<file path="config.mk">
export PLATFORM = ihp-sg13g2
export DESIGN_NAME = op_sequencer
export DESIGN_NICKNAME = d
export VERILOG_FILES = /design/src/rtl/op_seq_pkg.sv /design/src/rtl/op_seq_timer.sv /design/src/rtl/op_sequencer.sv
export SDC_FILE = /design/constraint.sdc
export NUM_CORES = 1
export LEC_CHECK = 0
export ABC_CLOCK_PERIOD_IN_PS = 2200
export CELL_PAD_IN_SITES_DETAIL_PLACEMENT = 0
export CELL_PAD_IN_SITES_GLOBAL_PLACEMENT = 1
export CORE_ASPECT_RATIO = 0.75
export CORE_UTILIZATION = 40
export CTS_CLUSTER_SIZE = 6
export DETAILED_ROUTE_END_ITERATION = 16
export DONT_BUFFER_PORTS = 1
export GPL_ROUTABILITY_DRIVEN = 0
export PLACE_DENSITY_LB_ADDON = 0.15
export SETUP_SLACK_MARGIN = 0.4
export SLEW_MARGIN = 0
export SYNTH_ARGS = -nofsm -noshare
export SYNTH_HDL_FRONTEND = slang
export SYNTH_HIERARCHICAL = 1
export SYNTH_SLANG_ARGS = --single-unit
</file>
<file path="constraint.sdc">
create_clock -name clk -period 2.2 [get_ports clk]
set_clock_uncertainty 0.05 [all_clocks]
set_input_delay 0.44 -clock clk [delete_from_list [all_inputs] [get_ports clk]]
set_output_delay 0.44 -clock clk [all_outputs]
set_load 0.02 [all_outputs]
</file>
<file path="src/rtl/op_seq_pkg.sv">
// Shared types and constants for the op_sequencer controller.
package op_seq_pkg;

  typedef enum logic [2:0] {
    StIdle,
    StLaunch,
    StBusy,
    StHoldoff,
    StReport
  } op_seq_state_e;

  localparam logic [1:0] ST_OK   = 2'b00;
  localparam logic [1:0] ST_STOP = 2'b01;
  localparam logic [1:0] ST_ERR  = 2'b10;
  localparam logic [1:0] ST_TMO  = 2'b11;

  localparam int unsigned HOLDOFF_CYC = 3;
  localparam int unsigned REPORT_CYC  = 2;

endpackage

</file>
<file path="src/rtl/op_seq_timer.sv">
// BUSY-phase timeout counter: cleared by load, counts while en, flags the last allowed cycle.
module op_seq_timer #(
  parameter int unsigned CNT_W   = 8,
  parameter int unsigned TIMEOUT = 255
) (
  input  logic clk,
  input  logic rst,
  input  logic load,
  input  logic en,
  output logic expire
);

  localparam logic [CNT_W-1:0] LAST = CNT_W'(TIMEOUT - 1);

  logic [CNT_W-1:0] cnt_q;

  always_ff @(posedge clk) begin
    if (rst) begin
      cnt_q <= '0;
    end else if (load) begin
      cnt_q <= '0;
    end else if (en) begin
      cnt_q <= cnt_q + CNT_W'(1);
    end
  end

  assign expire = (cnt_q == LAST);

endmodule

</file>
<file path="src/rtl/op_sequencer.sv">
// Host-to-engine operation sequencer with error retry, holdoff, abort and timeout.
// Define OP_SEQ_IRQ_EN to enable the completion INTERRUPT pulse.
module op_sequencer
  import op_seq_pkg::*;
#(
  parameter int unsigned MAX_RETRY = 3,
  parameter int unsigned TIMEOUT   = 255,
  parameter int unsigned CNT_W     = 8
) (
  input  logic       clk,
  input  logic       rst,
  input  logic       REQ,
  output logic       ACK,
  output logic       RDY,
  output logic       START,
  output logic       ENABLE,
  input  logic       ENDD,
  input  logic       ER,
  input  logic       STOP,
  output logic       RT,
  output logic       HELP,
  output logic       STATUS_VALID,
  output logic [1:0] STATUS,
  output logic       INTERRUPT
);

  localparam logic [2:0] MAX_R     = 3'(MAX_RETRY);
  localparam logic [1:0] HOLD_LAST = 2'(HOLDOFF_CYC - 1);
  localparam logic [1:0] RPT_LAST  = 2'(REPORT_CYC - 1);

  op_seq_state_e state_q, state_d;
  logic [2:0] retry_q, retry_d;
  logic [1:0] phase_q, phase_d;
  logic [1:0] code_q, code_d;
  logic       help_q, help_d;
  logic       first_q, first_d;

  logic       tmr_load, tmr_en, tmr_expire;

  logic       ack_d, rdy_d, start_d, enable_d, rt_d, sv_d, irq_d;
  logic [1:0] status_d;
  logic       ack_q, rdy_q, start_q, enable_q, rt_q, sv_q, irq_q;
  logic [1:0] status_q;

  assign tmr_load = (state_q == StLaunch);
  assign tmr_en   = (state_q == StBusy);

  op_seq_timer #(
    .CNT_W   (CNT_W),
    .TIMEOUT (TIMEOUT)
  ) u_timer (
    .clk    (clk),
    .rst    (rst),
    .load   (tmr_load),
    .en     (tmr_en),
    .expire (tmr_expire)
  );

  always_comb begin
    state_d = state_q;
    retry_d = retry_q;
    phase_d = phase_q;
    code_d  = code_q;
    help_d  = help_q;
    first_d = first_q;

    unique case (state_q)
      StIdle: begin
        if (REQ && !STOP) begin
          state_d = StLaunch;
          retry_d = '0;
          help_d  = 1'b0;
          first_d = 1'b1;
        end
      end

      StLaunch: begin
        state_d = StBusy;
        first_d = 1'b0;
      end

      StBusy: begin
        if (STOP) begin
          state_d = StReport;
          phase_d = '0;
          code_d  = ST_STOP;
        end else if (ER) begin
          if (retry_q < MAX_R) begin
            // Saturating: never wraps back into the retry window.
            if (retry_q != 3'h7) begin
              retry_d = retry_q + 3'd1;
            end
            state_d = StHoldoff;
            phase_d = '0;
          end else begin
            help_d  = 1'b1;
            state_d = StReport;
            phase_d = '0;
            code_d  = ST_ERR;
          end
        end else if (ENDD) begin
          state_d = StReport;
          phase_d = '0;
          code_d  = ST_OK;
        end else if (tmr_expire) begin
          state_d = StReport;
          phase_d = '0;
          code_d  = ST_TMO;
        end
      end

      StHoldoff: begin
        if (STOP) begin
          state_d = StReport;
          phase_d = '0;
          code_d  = ST_STOP;
        end else if (phase_q == HOLD_LAST) begin
          state_d = StLaunch;
        end else begin
          phase_d = phase_q + 2'd1;
        end
      end

      StReport: begin
        if (phase_q == RPT_LAST) begin
          state_d = StIdle;
        end else begin
          phase_d = phase_q + 2'd1;
        end
      end

      default: state_d = StIdle;
    endcase
  end

  // Outputs are registered copies of what the next state decodes to.
  always_comb begin
    rdy_d    = (state_d == StIdle);
    start_d  = (state_d == StLaunch);
    ack_d    = (state_d == StLaunch) && first_d;
    enable_d = (state_d == StLaunch) || (state_d == StBusy);
    rt_d     = (state_d == StHoldoff) && (state_q == StBusy);
    sv_d     = (state_d == StReport);
    status_d = sv_d ? code_d : ST_OK;
`ifdef OP_SEQ_IRQ_EN
    irq_d    = (state_d == StReport) && (state_q != StReport);
`else
    irq_d    = 1'b0;
`endif
  end

  always_ff @(posedge clk) begin
    if (rst) begin
      state_q  <= StIdle;
      retry_q  <= '0;
      phase_q  <= '0;
      code_q   <= ST_OK;
      help_q   <= 1'b0;
      first_q  <= 1'b0;
      ack_q    <= 1'b0;
      rdy_q    <= 1'b0;
      start_q  <= 1'b0;
      enable_q <= 1'b0;
      rt_q     <= 1'b0;
      sv_q     <= 1'b0;
      status_q <= ST_OK;
      irq_q    <= 1'b0;
    end else begin
      state_q  <= state_d;
      retry_q  <= retry_d;
      phase_q  <= phase_d;
      code_q   <= code_d;
      help_q   <= help_d;
      first_q  <= first_d;
      ack_q    <= ack_d;
      rdy_q    <= rdy_d;
      start_q  <= start_d;
      enable_q <= enable_d;
      rt_q     <= rt_d;
      sv_q     <= sv_d;
      status_q <= status_d;
      irq_q    <= irq_d;
    end
  end

  assign ACK          = ack_q;
  assign RDY          = rdy_q;
  assign START        = start_q;
  assign ENABLE       = enable_q;
  assign RT           = rt_q;
  assign HELP         = help_q;
  assign STATUS_VALID = sv_q;
  assign STATUS       = status_q;
  assign INTERRUPT    = irq_q;

endmodule

</file>
* Word-level counts from Yosys, hierarchy flattened
Cells that the tools add are included.
Operators by class: $add $sub $neg 3, order comparisons 1, equality and inequality tests 21, muxes and demuxes 38, bitwise logic cells 1, reduce and logical (&&, ||, !) cells 14
Operators by type and width (count):
- 3-bit 2-to-1 mux | 14
- 2-bit 2-to-1 mux | 13
- 3-bit case mux with 5 select lines | 1
- 3-bit by 2-bit == test with 1-bit output (second input constant) | 4
- 2-bit != test (second input constant) | 5
- 8-bit by 1-bit adder with 8-bit output (second input constant) | 1
- 8-bit == test (second input constant) | 1
- 3-bit by 1-bit == test with 1-bit output (second input constant) | 2
- 3-bit == test (second input constant) | 2
- 3-bit zero test | 2
- 3-bit != test (second input constant) | 2
- 2-bit case mux with 3 select lines | 1
- 3-bit case mux with 2 select lines | 1
- 6-bit AND reduction | 1
- 1-bit 2-to-1 mux | 5
- 5-bit by 4-bit != test with 1-bit output (second input constant) | 1
- 5-bit AND reduction | 1
- 2-bit by 1-bit != test with 1-bit output (second input constant) | 2
- 1-bit case mux with 2 select lines | 2
- 2-bit case mux with 2 select lines | 1
- 4-bit AND reduction | 1
- 2-bit OR reduction | 2
- 3-bit by 1-bit adder with 3-bit output (second input constant) | 1
- 1-bit logical AND | 3
- 9 further kinds | 9
Storage, ports and cells: flip-flop bits (word level) 28, logic and storage cells 92

* Logic depth before layout (Yosys ltp)
Gate-level depths: netlist of run 1.
depth after elaboration 9, mapped depth 7, depth with buffers taken out 7

* Modules after synthesis
Netlist of run 1, hierarchy kept.
Modules (own cells, without submodules):
- op_sequencer | times used 1, cells an instance 123, area each 1994.0 um2, sequential area each 930.8 um2
- op_seq_timer | times used 1, cells an instance 44, area each 756.6 um2, sequential area each 391.9 um2

* Worst setup path after synthesis of run 1
OpenSTA, ideal clock, no wires.
path type reg-to-reg, from reg state_q[2], to reg u_timer.cnt_q[6], arrival time 1.095 ns, path slack 0.934 ns, stages on the path, launching flop included 7, cell sequence dfrbpq_1 -> buf_8 -> buf_4 -> nor2_1 -> nand3_1 -> nor3_2 -> mux2_1
On the way: longest elaborated chain between the ends 2, elaborated cells on any way between the ends 3, classes of those cells eq/ne: 2; reduce/logical: 1
Ends and longest elaborated chain:
- start: declaration | line op_sequencer.sv:31 | op_seq_state_e state_q, state_d;
- start signal: assignment | line op_sequencer.sv:154 | state_q <= StIdle;
- start signal: assignment | line op_sequencer.sv:169 | state_q <= state_d;
- 3-bit by 1-bit == test with 1-bit output | line op_sequencer.sv:45 | assign tmr_load = (state_q == StLaunch);
- 2-bit OR reduction (no source line)
- end signal: assignment | line op_seq_timer.sv:23 | cnt_q <= cnt_q + CNT_W'(1);
- end: declaration | line op_seq_timer.sv:15 | logic [CNT_W-1:0] cnt_q;
Several ways; a longest one is shown, not always the timed one. A chain may end at the register's enable or synchronous reset.

* Final worst setup path of run 1
from reg u_timer.cnt_q[2], to reg status_q[1], in the netlist STATUS[1]
On the way: longest elaborated chain between the ends 9, elaborated cells on any way between the ends 14, classes of those cells eq/ne: 2; mux: 10; bitwise: 1; reduce/logical: 1
Ends and longest elaborated chain:
- 8-bit == test * | line op_seq_timer.sv:27 | assign expire = (cnt_q == LAST);
- via tmr_expire | line op_sequencer.sv:38 | logic tmr_load, tmr_en, tmr_expire;
- 3-bit 2-to-1 mux | line op_sequencer.sv:105 | end else if (tmr_expire) begin
- 3-bit 2-to-1 mux | line op_sequencer.sv:101 | end else if (ENDD) begin
- 3-bit 2-to-1 mux | line op_sequencer.sv:87 | end else if (ER) begin
- 3-bit 2-to-1 mux | line op_sequencer.sv:83 | if (STOP) begin
- 3-bit case mux with 5 select lines | line op_sequencer.sv:67 | unique case (state_q)
- 3-bit == test | line op_sequencer.sv:143 | sv_d = (state_d == StReport);
- 1-bit NOT (no source line)
- 2-bit OR reduction (no source line)
- end signal: assignment | line op_sequencer.sv:181 | status_q <= status_d;
- end: declaration | line op_sequencer.sv:43 | logic [1:0] status_q;
The timed path passes the listed nets; every way through them passes the cells marked *.

==> results of run 1 <==
==> power by group <==
part / internal [mW] / switching [mW]
combinational: 0.0200 / 0.0345
sequential: 0.676 / 0.00809
clock: 0.0854 / 0.0986
==> layout make-up <==
type | instances | share of cell area
Tie cell | 28 | 0.0698
Multi-Input combinational cell | 123 | 0.426
Clock buffer | 5 | 0.0249
Sequential cell | 27 | 0.454
Clock inverter | 1 | 0.00187
Timing Repair Buffer | 4 | 0.00998
Inverter | 7 | 0.0131
==> worst register-to-register path, delay by kind of cell (launching register included) <==
family | cells | stage delay [ns]
AO/OA/AOI/OAI | 1 | 0.19
AND/OR/NAND/NOR | 5 | 0.85
flip-flops | 1 | 0.22
==> cell usage in the layout, fill, tap and decap left out, drive strengths merged, types with 3 or more instances in the layout <==
cell,n
a21o,3
a21oi,8
a221oi,5
and2,13
buf,9
dfrbpq,27
inv,8
mux2,4
nand2,11
nand2b,4
nand3,6
nand3b,4
nor2,16
nor2b,8
nor3,12
nor4,6
o21ai,7
or2,4
tiehi,27
xor2,3
==> stage by stage <==
step	util	hold WS (ns)	total power [mW]
3_5_place_dp	0.438	0.230	0.746
2_1_floorplan	-	0.214	0.743
4_1_cts	0.450	0.245	0.932
5_1_grt	0.450	0.237	0.956
3_3_place_gp	0.438	0.228	0.746
6_report	0.450	0.242	0.922
==> cell families after synthesis <==
kind of cell              Yosys count
DFF                                27
and+or+nand+nor                    91
other                               3
AOI/OAI and AO/OA                  24
muxes                               4
xor gates and xnor gates            4
buffers and inverters              14
==> metal layers <==
| metal | track usage | wire length, um |
|---|---|---|
| Metal3 | 0.0849 | 2190 |
| Metal2 | 0.112 | 2140 |
| Metal4 | 0 | 109 |
| Metal5 | 0 | 0 |
==> registers in the layout, summed over array words and instances, names as in the netlist <==
signal / count
u_timer/cnt_q: 8
retry_q: 3
first_q: 1
ENABLE: 1
START: 1
RT: 1
state_q: 3
STATUS: 2
code_q: 2
ACK: 1
HELP: 1
phase_q: 2
RDY: 1
==> worst paths after layout <==
kind / depth (start not counted) / startpoint / to
max: 6 / u_timer/cnt_q[2] / STATUS[1]
min: 1 / retry_q[2] / retry_q[2]
max reg2reg: 6 / u_timer/cnt_q[2] / STATUS[1]
min reg2reg: 1 / retry_q[2] / retry_q[2]
==> metrics, run 1 <==
DPL Wire Length 3470 um; Post-Syn Instances 167; Synth area leaders dfrbpq_1, nor2_1, and2_1; Non-Filler Instances 195; number of global-route vias before repair 1213; routed via count 1131; largest fanout on the critical path 5; post-CTS setup buffers 0; mapped cell area 2750 um2; Pleak 230 nW; Yosys top cell by area dfrbpq_1; Slew Limit Fails 0; register area 1320 um2; worst hold-check path type reg -> reg; Final period util 0.664; dominant synthesized flop cell dfrbpq_1; Final Setup Violations 0; CP max-delay cell nor3_1; synthesized area per cell 16.5 um2; Core Region 6470 um2; mux cell area share after synthesis 0.0264; IO Port Bufs 0; hold_buf cts 0; Filler cells 391; total wire length 4440 um; placed cell count 189; VDD IR max 3.02 mV; Overall Global Routing Usage 0.0482; family with the most delay on the worst path simple AND/OR/NAND/NOR gates; R2R Setup Slk 0.74 ns; RSZ-0062 raised after global routing no; CTS tree built; detailed-route DRC error count 0; first-pass GRT wire length 7420 um; Critical Path RT 2.19 ns; I/O pins 16; Synth Register Bits 27; iteration count of the initial detailed-routing pass 4; final hold vios 0; n_diodes 0; f_max 0.685 GHz; num rows 18; Compound-Gate Fraction of Synth Area 0.0937; initial drt markers 66; share of layout cells above drive strength 1 0.0513; Crit. End Element flip-flop; Simple-Gate Fraction of Synth Area 0.309; Num CTS Buffers 5; multi-input logic area 1240 um2; Rel. slew slack 0.853; max-fanout violation count 0; P per Cell Area 317 nW/um2; Yosys cell types 34; Max Cap Viol 0; critical setup path kind reg -> reg; Finished Cell Area 2910 um2; largest net degree at the start of global routing 17; Synth Warn # 4; Syn-to-layout area delta 5.80%; Clock Tree Buf Depth 2; Yosys top cell area share 0.481; Die Area 14000 um2; Die X 131 um; Skew-Pair Late Insertion Delay 0.19 ns; CP Buf/Inv Count 0; CP Cell Sequence nand3_1, nor3_1, nor3_1, nor3_1, a221oi_1, nor4_1; initial antenna violation count 0; Setup TNS 0 ns; # nets final 202; final setup margin 0.739 ns; clk sinks 27; sequential fraction of the synthesis area 0.481; tap cells 0; XOR/XNOR Fraction of Synth Area 0.0211; Die Y 107 um; mean number of vias per cell 5.80; status finished clean; startpoint types flip-flop; Clk pin slew, worst setup/hold paths 0.05 ns; Tmin final 1.46 ns; Slew @ Worst Pin 0.369 ns; drt wl/cell 22.8 um; largest family of logic cells by synthesized area simple AND/OR/NAND/NOR gates; count leader, synth dfrbpq_1; Max H-tree Level 2; CP arrival 1.45 ns; GR Overflow Total 0; cts repair resizes 0; max incr delay on CP 0.24 ns; Post-synth top cells dfrbpq_1, nor2_1, and2_1, nand2_1, nor3_1; initial core utilization 0.425; Setup Slack @ Placement 0.780 ns; antenna viol nets, final 0; Most common cell on crit path nor3_1; DP Area 2830 um2; CTS root buf buf_4
No activity file was read; power rests on OpenSTA's default activity.
==> inputs of run 2 (changes only) <==
Settings changed: ABC_AREA set to 1, ABC_CLOCK_PERIOD_IN_PS 2200 to 1290.
Clock period 2.2 ns to 1.29 ns, I/O delays scaled along.
==> metrics, run 2 <==
status finished clean; detailed-route DRC error count 0; max-fanout violation count 0; GR Util Metal3 0.0826; Setup crit start u_timer/cnt_q[0]; CP arrival 1.15 ns; Yosys top cell area share 0.518; CTS tree built; # nets final 244; initial antenna violation count 0; Synth Register Bits 27; Slew @ Worst Pin 0.192 ns; IO Port Bufs 0; f_max 0.894 GHz; Num CTS Buffers 5; most common cell after layout, fill and taps aside tiehi; Final Setup Violations 0; Filler cells 354; VDD IR max 4.45 mV; Non-Filler Instances 238; Pleak 176 nW; I/O pins 16; max reg flops 8; Die Y 104 um; Overall Global Routing Usage 0.0478; Tmin final 1.12 ns; DR WL Metal3 1970 um; Max H-tree Level 2; Metal4 wire len 24 um; share of layout cells above drive strength 1 0.315; commonest cells after routing, fill and taps aside tiehi, buf_1, nand2_1; drt wl/cell 18.7 um; Post-synth top cells nand2_1, dfrbpq_1, nor2_1, inv_1, nand3_1; antenna viol nets, final 0; worst hold-check path type in -> reg; Final period util 0.867; clk sinks 27; startpoint types flip-flop; n_diodes 0; Synth Warn # 4; RSZ-0062 raised after global routing yes; routed via count 1183; Slew Limit Fails 0; CTS root buf buf_4; mean number of vias per cell 4.97; largest fanout on the critical path 5; Die X 127 um; critical setup path kind reg -> reg; initial core utilization 0.434; mapped cell area 2550 um2; most flop-heavy register u_timer/cnt_q; initial drt markers 77; synthesized area per cell 14.4 um2; Core Region 5890 um2; iteration count of the initial detailed-routing pass 4; Yosys cell types 24; GR Overflow Total 0; register area 1340 um2; top flop regs u_timer/cnt_q (8), retry_q (3), state_q (3); Skew-Pair Late Insertion Delay 0.20 ns; dominant synthesized flop cell dfrbpq_1; Setup TNS 0 ns; wl on Metal2 2450 um; Yosys top cell by area dfrbpq_1; Critical Path RT 1.32 ns; total wire length 4450 um; largest net degree at the start of global routing 9; Die Area 13300 um2; Max Cap Viol 0; GR Layer Usage Metal4 0; Clk pin slew, worst setup/hold paths 0.05 ns; final hold vios 0; count leader, synth nand2_1; hold_buf cts 0; num rows 17; Post-Syn Instances 177; DPL Wire Length 3170 um; Metal2 global-route usage 0.112; tap cells 0; P per Cell Area 503 nW/um2; Crit. End Element flip-flop; Most Crowded Layer GR Metal2; number of global-route vias before repair 1234; placed cell count 203; first-pass GRT wire length 6930 um; sequential fraction of the synthesis area 0.518; Syn-to-layout area delta 26.3%; worst r2r src u_timer/cnt_q[0]; Hold Path Origin rst; multi-input logic area 1200 um2; Clock Tree Buf Depth 2; Synth area leaders dfrbpq_1, nand2_1, nor2_1; Rel. slew slack 0.923
run 2: cell types whose count changed after synthesis, moves of 6 or more:
cell	change
nand2_2	+9
and2_1	-11
nor2_2	+6
nand2_1	+21
inv_1	+14
nand3_1	+7
nor2_1	+9
run 2: worst paths after layout:
path / end / slack, ns / cells past startpoint
max: state_q[1] / 0.17 / 9
min: RT / 0.06 / 1
max reg2reg: state_q[1] / 0.17 / 9
min reg2reg: retry_q[2] / 0.24 / 2
run 2: where the power goes:
part	internal, mW	switching, mW	total, mW
sequential	1.16	0.0139	1.17
combinational	0.0449	0.0706	0.116
clock	0.155	0.181	0.336
run 2: cell type report:
type	count	area share
Clock inverter	1	0.00169
Sequential cell	27	0.415
Clock buffer	6	0.0247
Multi-Input combinational cell	121	0.372
Inverter	24	0.0439
Tie cell	28	0.0630
Timing Repair Buffer	31	0.0804
run 2: worst max-delay path, stage by stage, from the launching register on:
cell,delay [ns]
dfrbpq_2,0.19
nand2b_1,0.09
nor4_2,0.20
nor2_2,0.09
inv_2,0.04
nor2_2,0.03
nor2_2,0.10
buf_1,0.11
buf_1,0.07
a21oi_1,0.05
run 2: cells by family (layout without fill, tap and decap cells):
kind of cell,after synthesis,after routing,synth area share
buffers and inverters,26,62,0.0604
other,3,28,0.00852
flip-flops,27,27,0.518
AO/OA/AOI/OAI,14,14,0.0497
AND/OR/NAND/NOR,107,107,0.364
run 2: timing repair:
item	CTS	global route
cloned	0	0
pin swaps	19	14
setup buffers	19	9
gates resized for setup	19	15
setup endpoints to repair	27	26
run 2: stage by stage:
step / instance area, um2 / power, mW / worst slack, ns / hold WS (ns) / utilization
finish: 3230 / 1.62 / 0.171 / 0.0572 / 0.548
global route: 3230 / 1.68 / 0.0959 / 0.0451 / 0.548
CTS: 3100 / 1.62 / 0.194 / 0.0592 / 0.527
detailed placement: 2780 / 1.27 / 0.194 / 0.225 / 0.472
global placement: 2780 / 1.27 / 0.202 / 0.213 / 0.472
floorplan: 2780 / 1.25 / 0.290 / 0.204 / -
run 2: routing by layer:
layer / part of all wire / vias up
Metal5: 0 / -
Metal4: 0.0054 / 0
Metal3: 0.44 / 9
Metal2: 0.55 / 501
Metal1: - / 673
==> inputs of run 3 (changes only) <==
Settings changed: ABC_AREA 1 to unset, TNS_END_PERCENT set to 1.
==> metrics, run 3 (synthesis gave the netlist of run 1 again) <==
# nets final 225; combinational share of power 0.081; Syn-to-layout area delta 22.0%; Sw Share 0.160; Crit. End Element flip-flop; commonest cells after routing, fill and taps aside tiehi, dfrbpq_1, buf_1; Finished Cell Area 3360 um2; Tmin final 1.21 ns; RSZ-0062 raised after global routing yes; Most common cell on crit path nor3_2; Layout Utilization 0.519; Non-Filler Instances 218; IO Port Bufs 0; Num CTS Buffers 5; Final Setup Violations 0; hold_buf cts 0; family with the most delay on the worst path simple AND/OR/NAND/NOR gates; number of global-route vias before repair 1276; CP arrival 1.21 ns; initial antenna violation count 0; Slew Limit Fails 0; CP max-delay cell dfrbpq_2; max-fanout violation count 0; Clock Tree Buf Depth 2; Clock Power Share 0.198; CP Cell Sequence nand4_1, nor3_2, nor3_2, nor3_2, a221oi_1, buf_1, nor4_2; n_diodes 0; Reg power frac 0.720; num rows 18; largest fanout on the critical path 4; mean number of vias per cell 5.74; clk sinks 27; Die Area 14000 um2; Max Cap Viol 0; max incr delay on CP 0.20 ns; critical setup path kind reg -> reg; final hold vios 0; f_max 0.828 GHz; sw power 0.260 mW; Critical Path RT 1.29 ns; P per Cell Area 483 nW/um2; startpoint types flip-flop; most flop-heavy register u_timer/cnt_q; Tot Pwr 1.62 mW; initial drt markers 53; Overall Global Routing Usage 0.0508; antenna viol nets, final 0; CTS tree built; drt wl/cell 22.4 um; Skew-Pair Late Insertion Delay 0.20 ns; Clk pin slew, worst setup/hold paths 0.05 ns; top flop regs u_timer/cnt_q (8), retry_q (3), state_q (3); DP Area 2950 um2; total wire length 4880 um; Setup TNS 0 ns; detailed-route DRC error count 0; max reg flops 8; most common cell after layout, fill and taps aside tiehi; routed via count 1252; largest net degree at the start of global routing 17; status finished clean; iteration count of the initial detailed-routing pass 4; Max H-tree Level 2; share of layout cells above drive strength 1 0.243; first-pass GRT wire length 7860 um; Core Region 6470 um2; DPL Wire Length 3640 um; tap cells 0; Pleak 210 nW; Die Y 107 um; VDD IR max 5.96 mV; Slew @ Worst Pin 0.240 ns; Rel. slew slack 0.904; Final period util 0.936; Internal 1.36 mW; worst hold-check path type in -> reg; I/O pins 16; placed cell count 203; CTS root buf buf_4; GR Overflow Total 0; initial core utilization 0.425; Die X 131 um; CP Buf/Inv Count 1
-- run 3: changes by cell type in the layout (fill, tap and decap cells not counted), sizes merged, moves of 6 or more --
| cell | previous run | this run |
|---|---|---|
| inv | 25 | 8 |
| nor2 | 31 | 16 |
| nand3 | 13 | 6 |
| nor3 | 6 | 12 |
| nand2 | 41 | 11 |
| and2 | 1 | 13 |
-- run 3: worst paths after layout --
path | startpoint | endpoint | slack (ns) | cells after the start
max | u_timer/cnt_q[6] | STATUS[1] | 0.08 | 7
min reg2reg | retry_q[2] | retry_q[2] | 0.26 | 1
min | rst | state_q[2] | 0.06 | 1
max reg2reg | u_timer/cnt_q[6] | STATUS[1] | 0.08 | 7
-- run 3: through the flow --
stage / hold WS (ns) / setup slack [ns]
after detailed placement: 0.246 / 0.0459
after CTS: 0.0618 / 0.0888
after global placement: 0.227 / 0.0679
final: 0.0617 / 0.0826
after global routing: 0.0488 / -0.00112
after floorplan: 0.214 / 0.117
-- run 3: power by group through the flow --
| stage | clock, mW | combinational (mW) | sequential (mW) |
|---|---|---|---|
| finish | 0.322 | 0.132 | 1.17 |
| global placement | 0 | 0.0995 | 1.18 |
| detailed placement | 0 | 0.0977 | 1.18 |
| global route | 0.364 | 0.146 | 1.17 |
| CTS | 0.333 | 0.105 | 1.17 |
| floorplan | 0 | 0.0880 | 1.18 |
-- run 3: cell type report --
cell class	count	area [um2]
Tie cell	28	203
Multi-Input combinational cell	123	1370
Fill cell	381	3110
Sequential cell	27	1340
Clock buffer	5	72.6
Timing Repair Buffer	27	325
Inverter	7	45.4
Clock inverter	1	5.44
-- run 3: routing by layer --
metal	GRT usage	vias up	wire [um]
Metal1	-	673	-
Metal4	0	0	123
Metal3	0.0809	27	2230
Metal5	0	-	0
Metal2	0.130	552	2530
-- run 3: timing repair --
item                       in CTS  in global routing
pin swaps                       8                 36
setup endpoints to repair      28                 28
gates resized for setup         8                 39
setup buffers                   6                  3
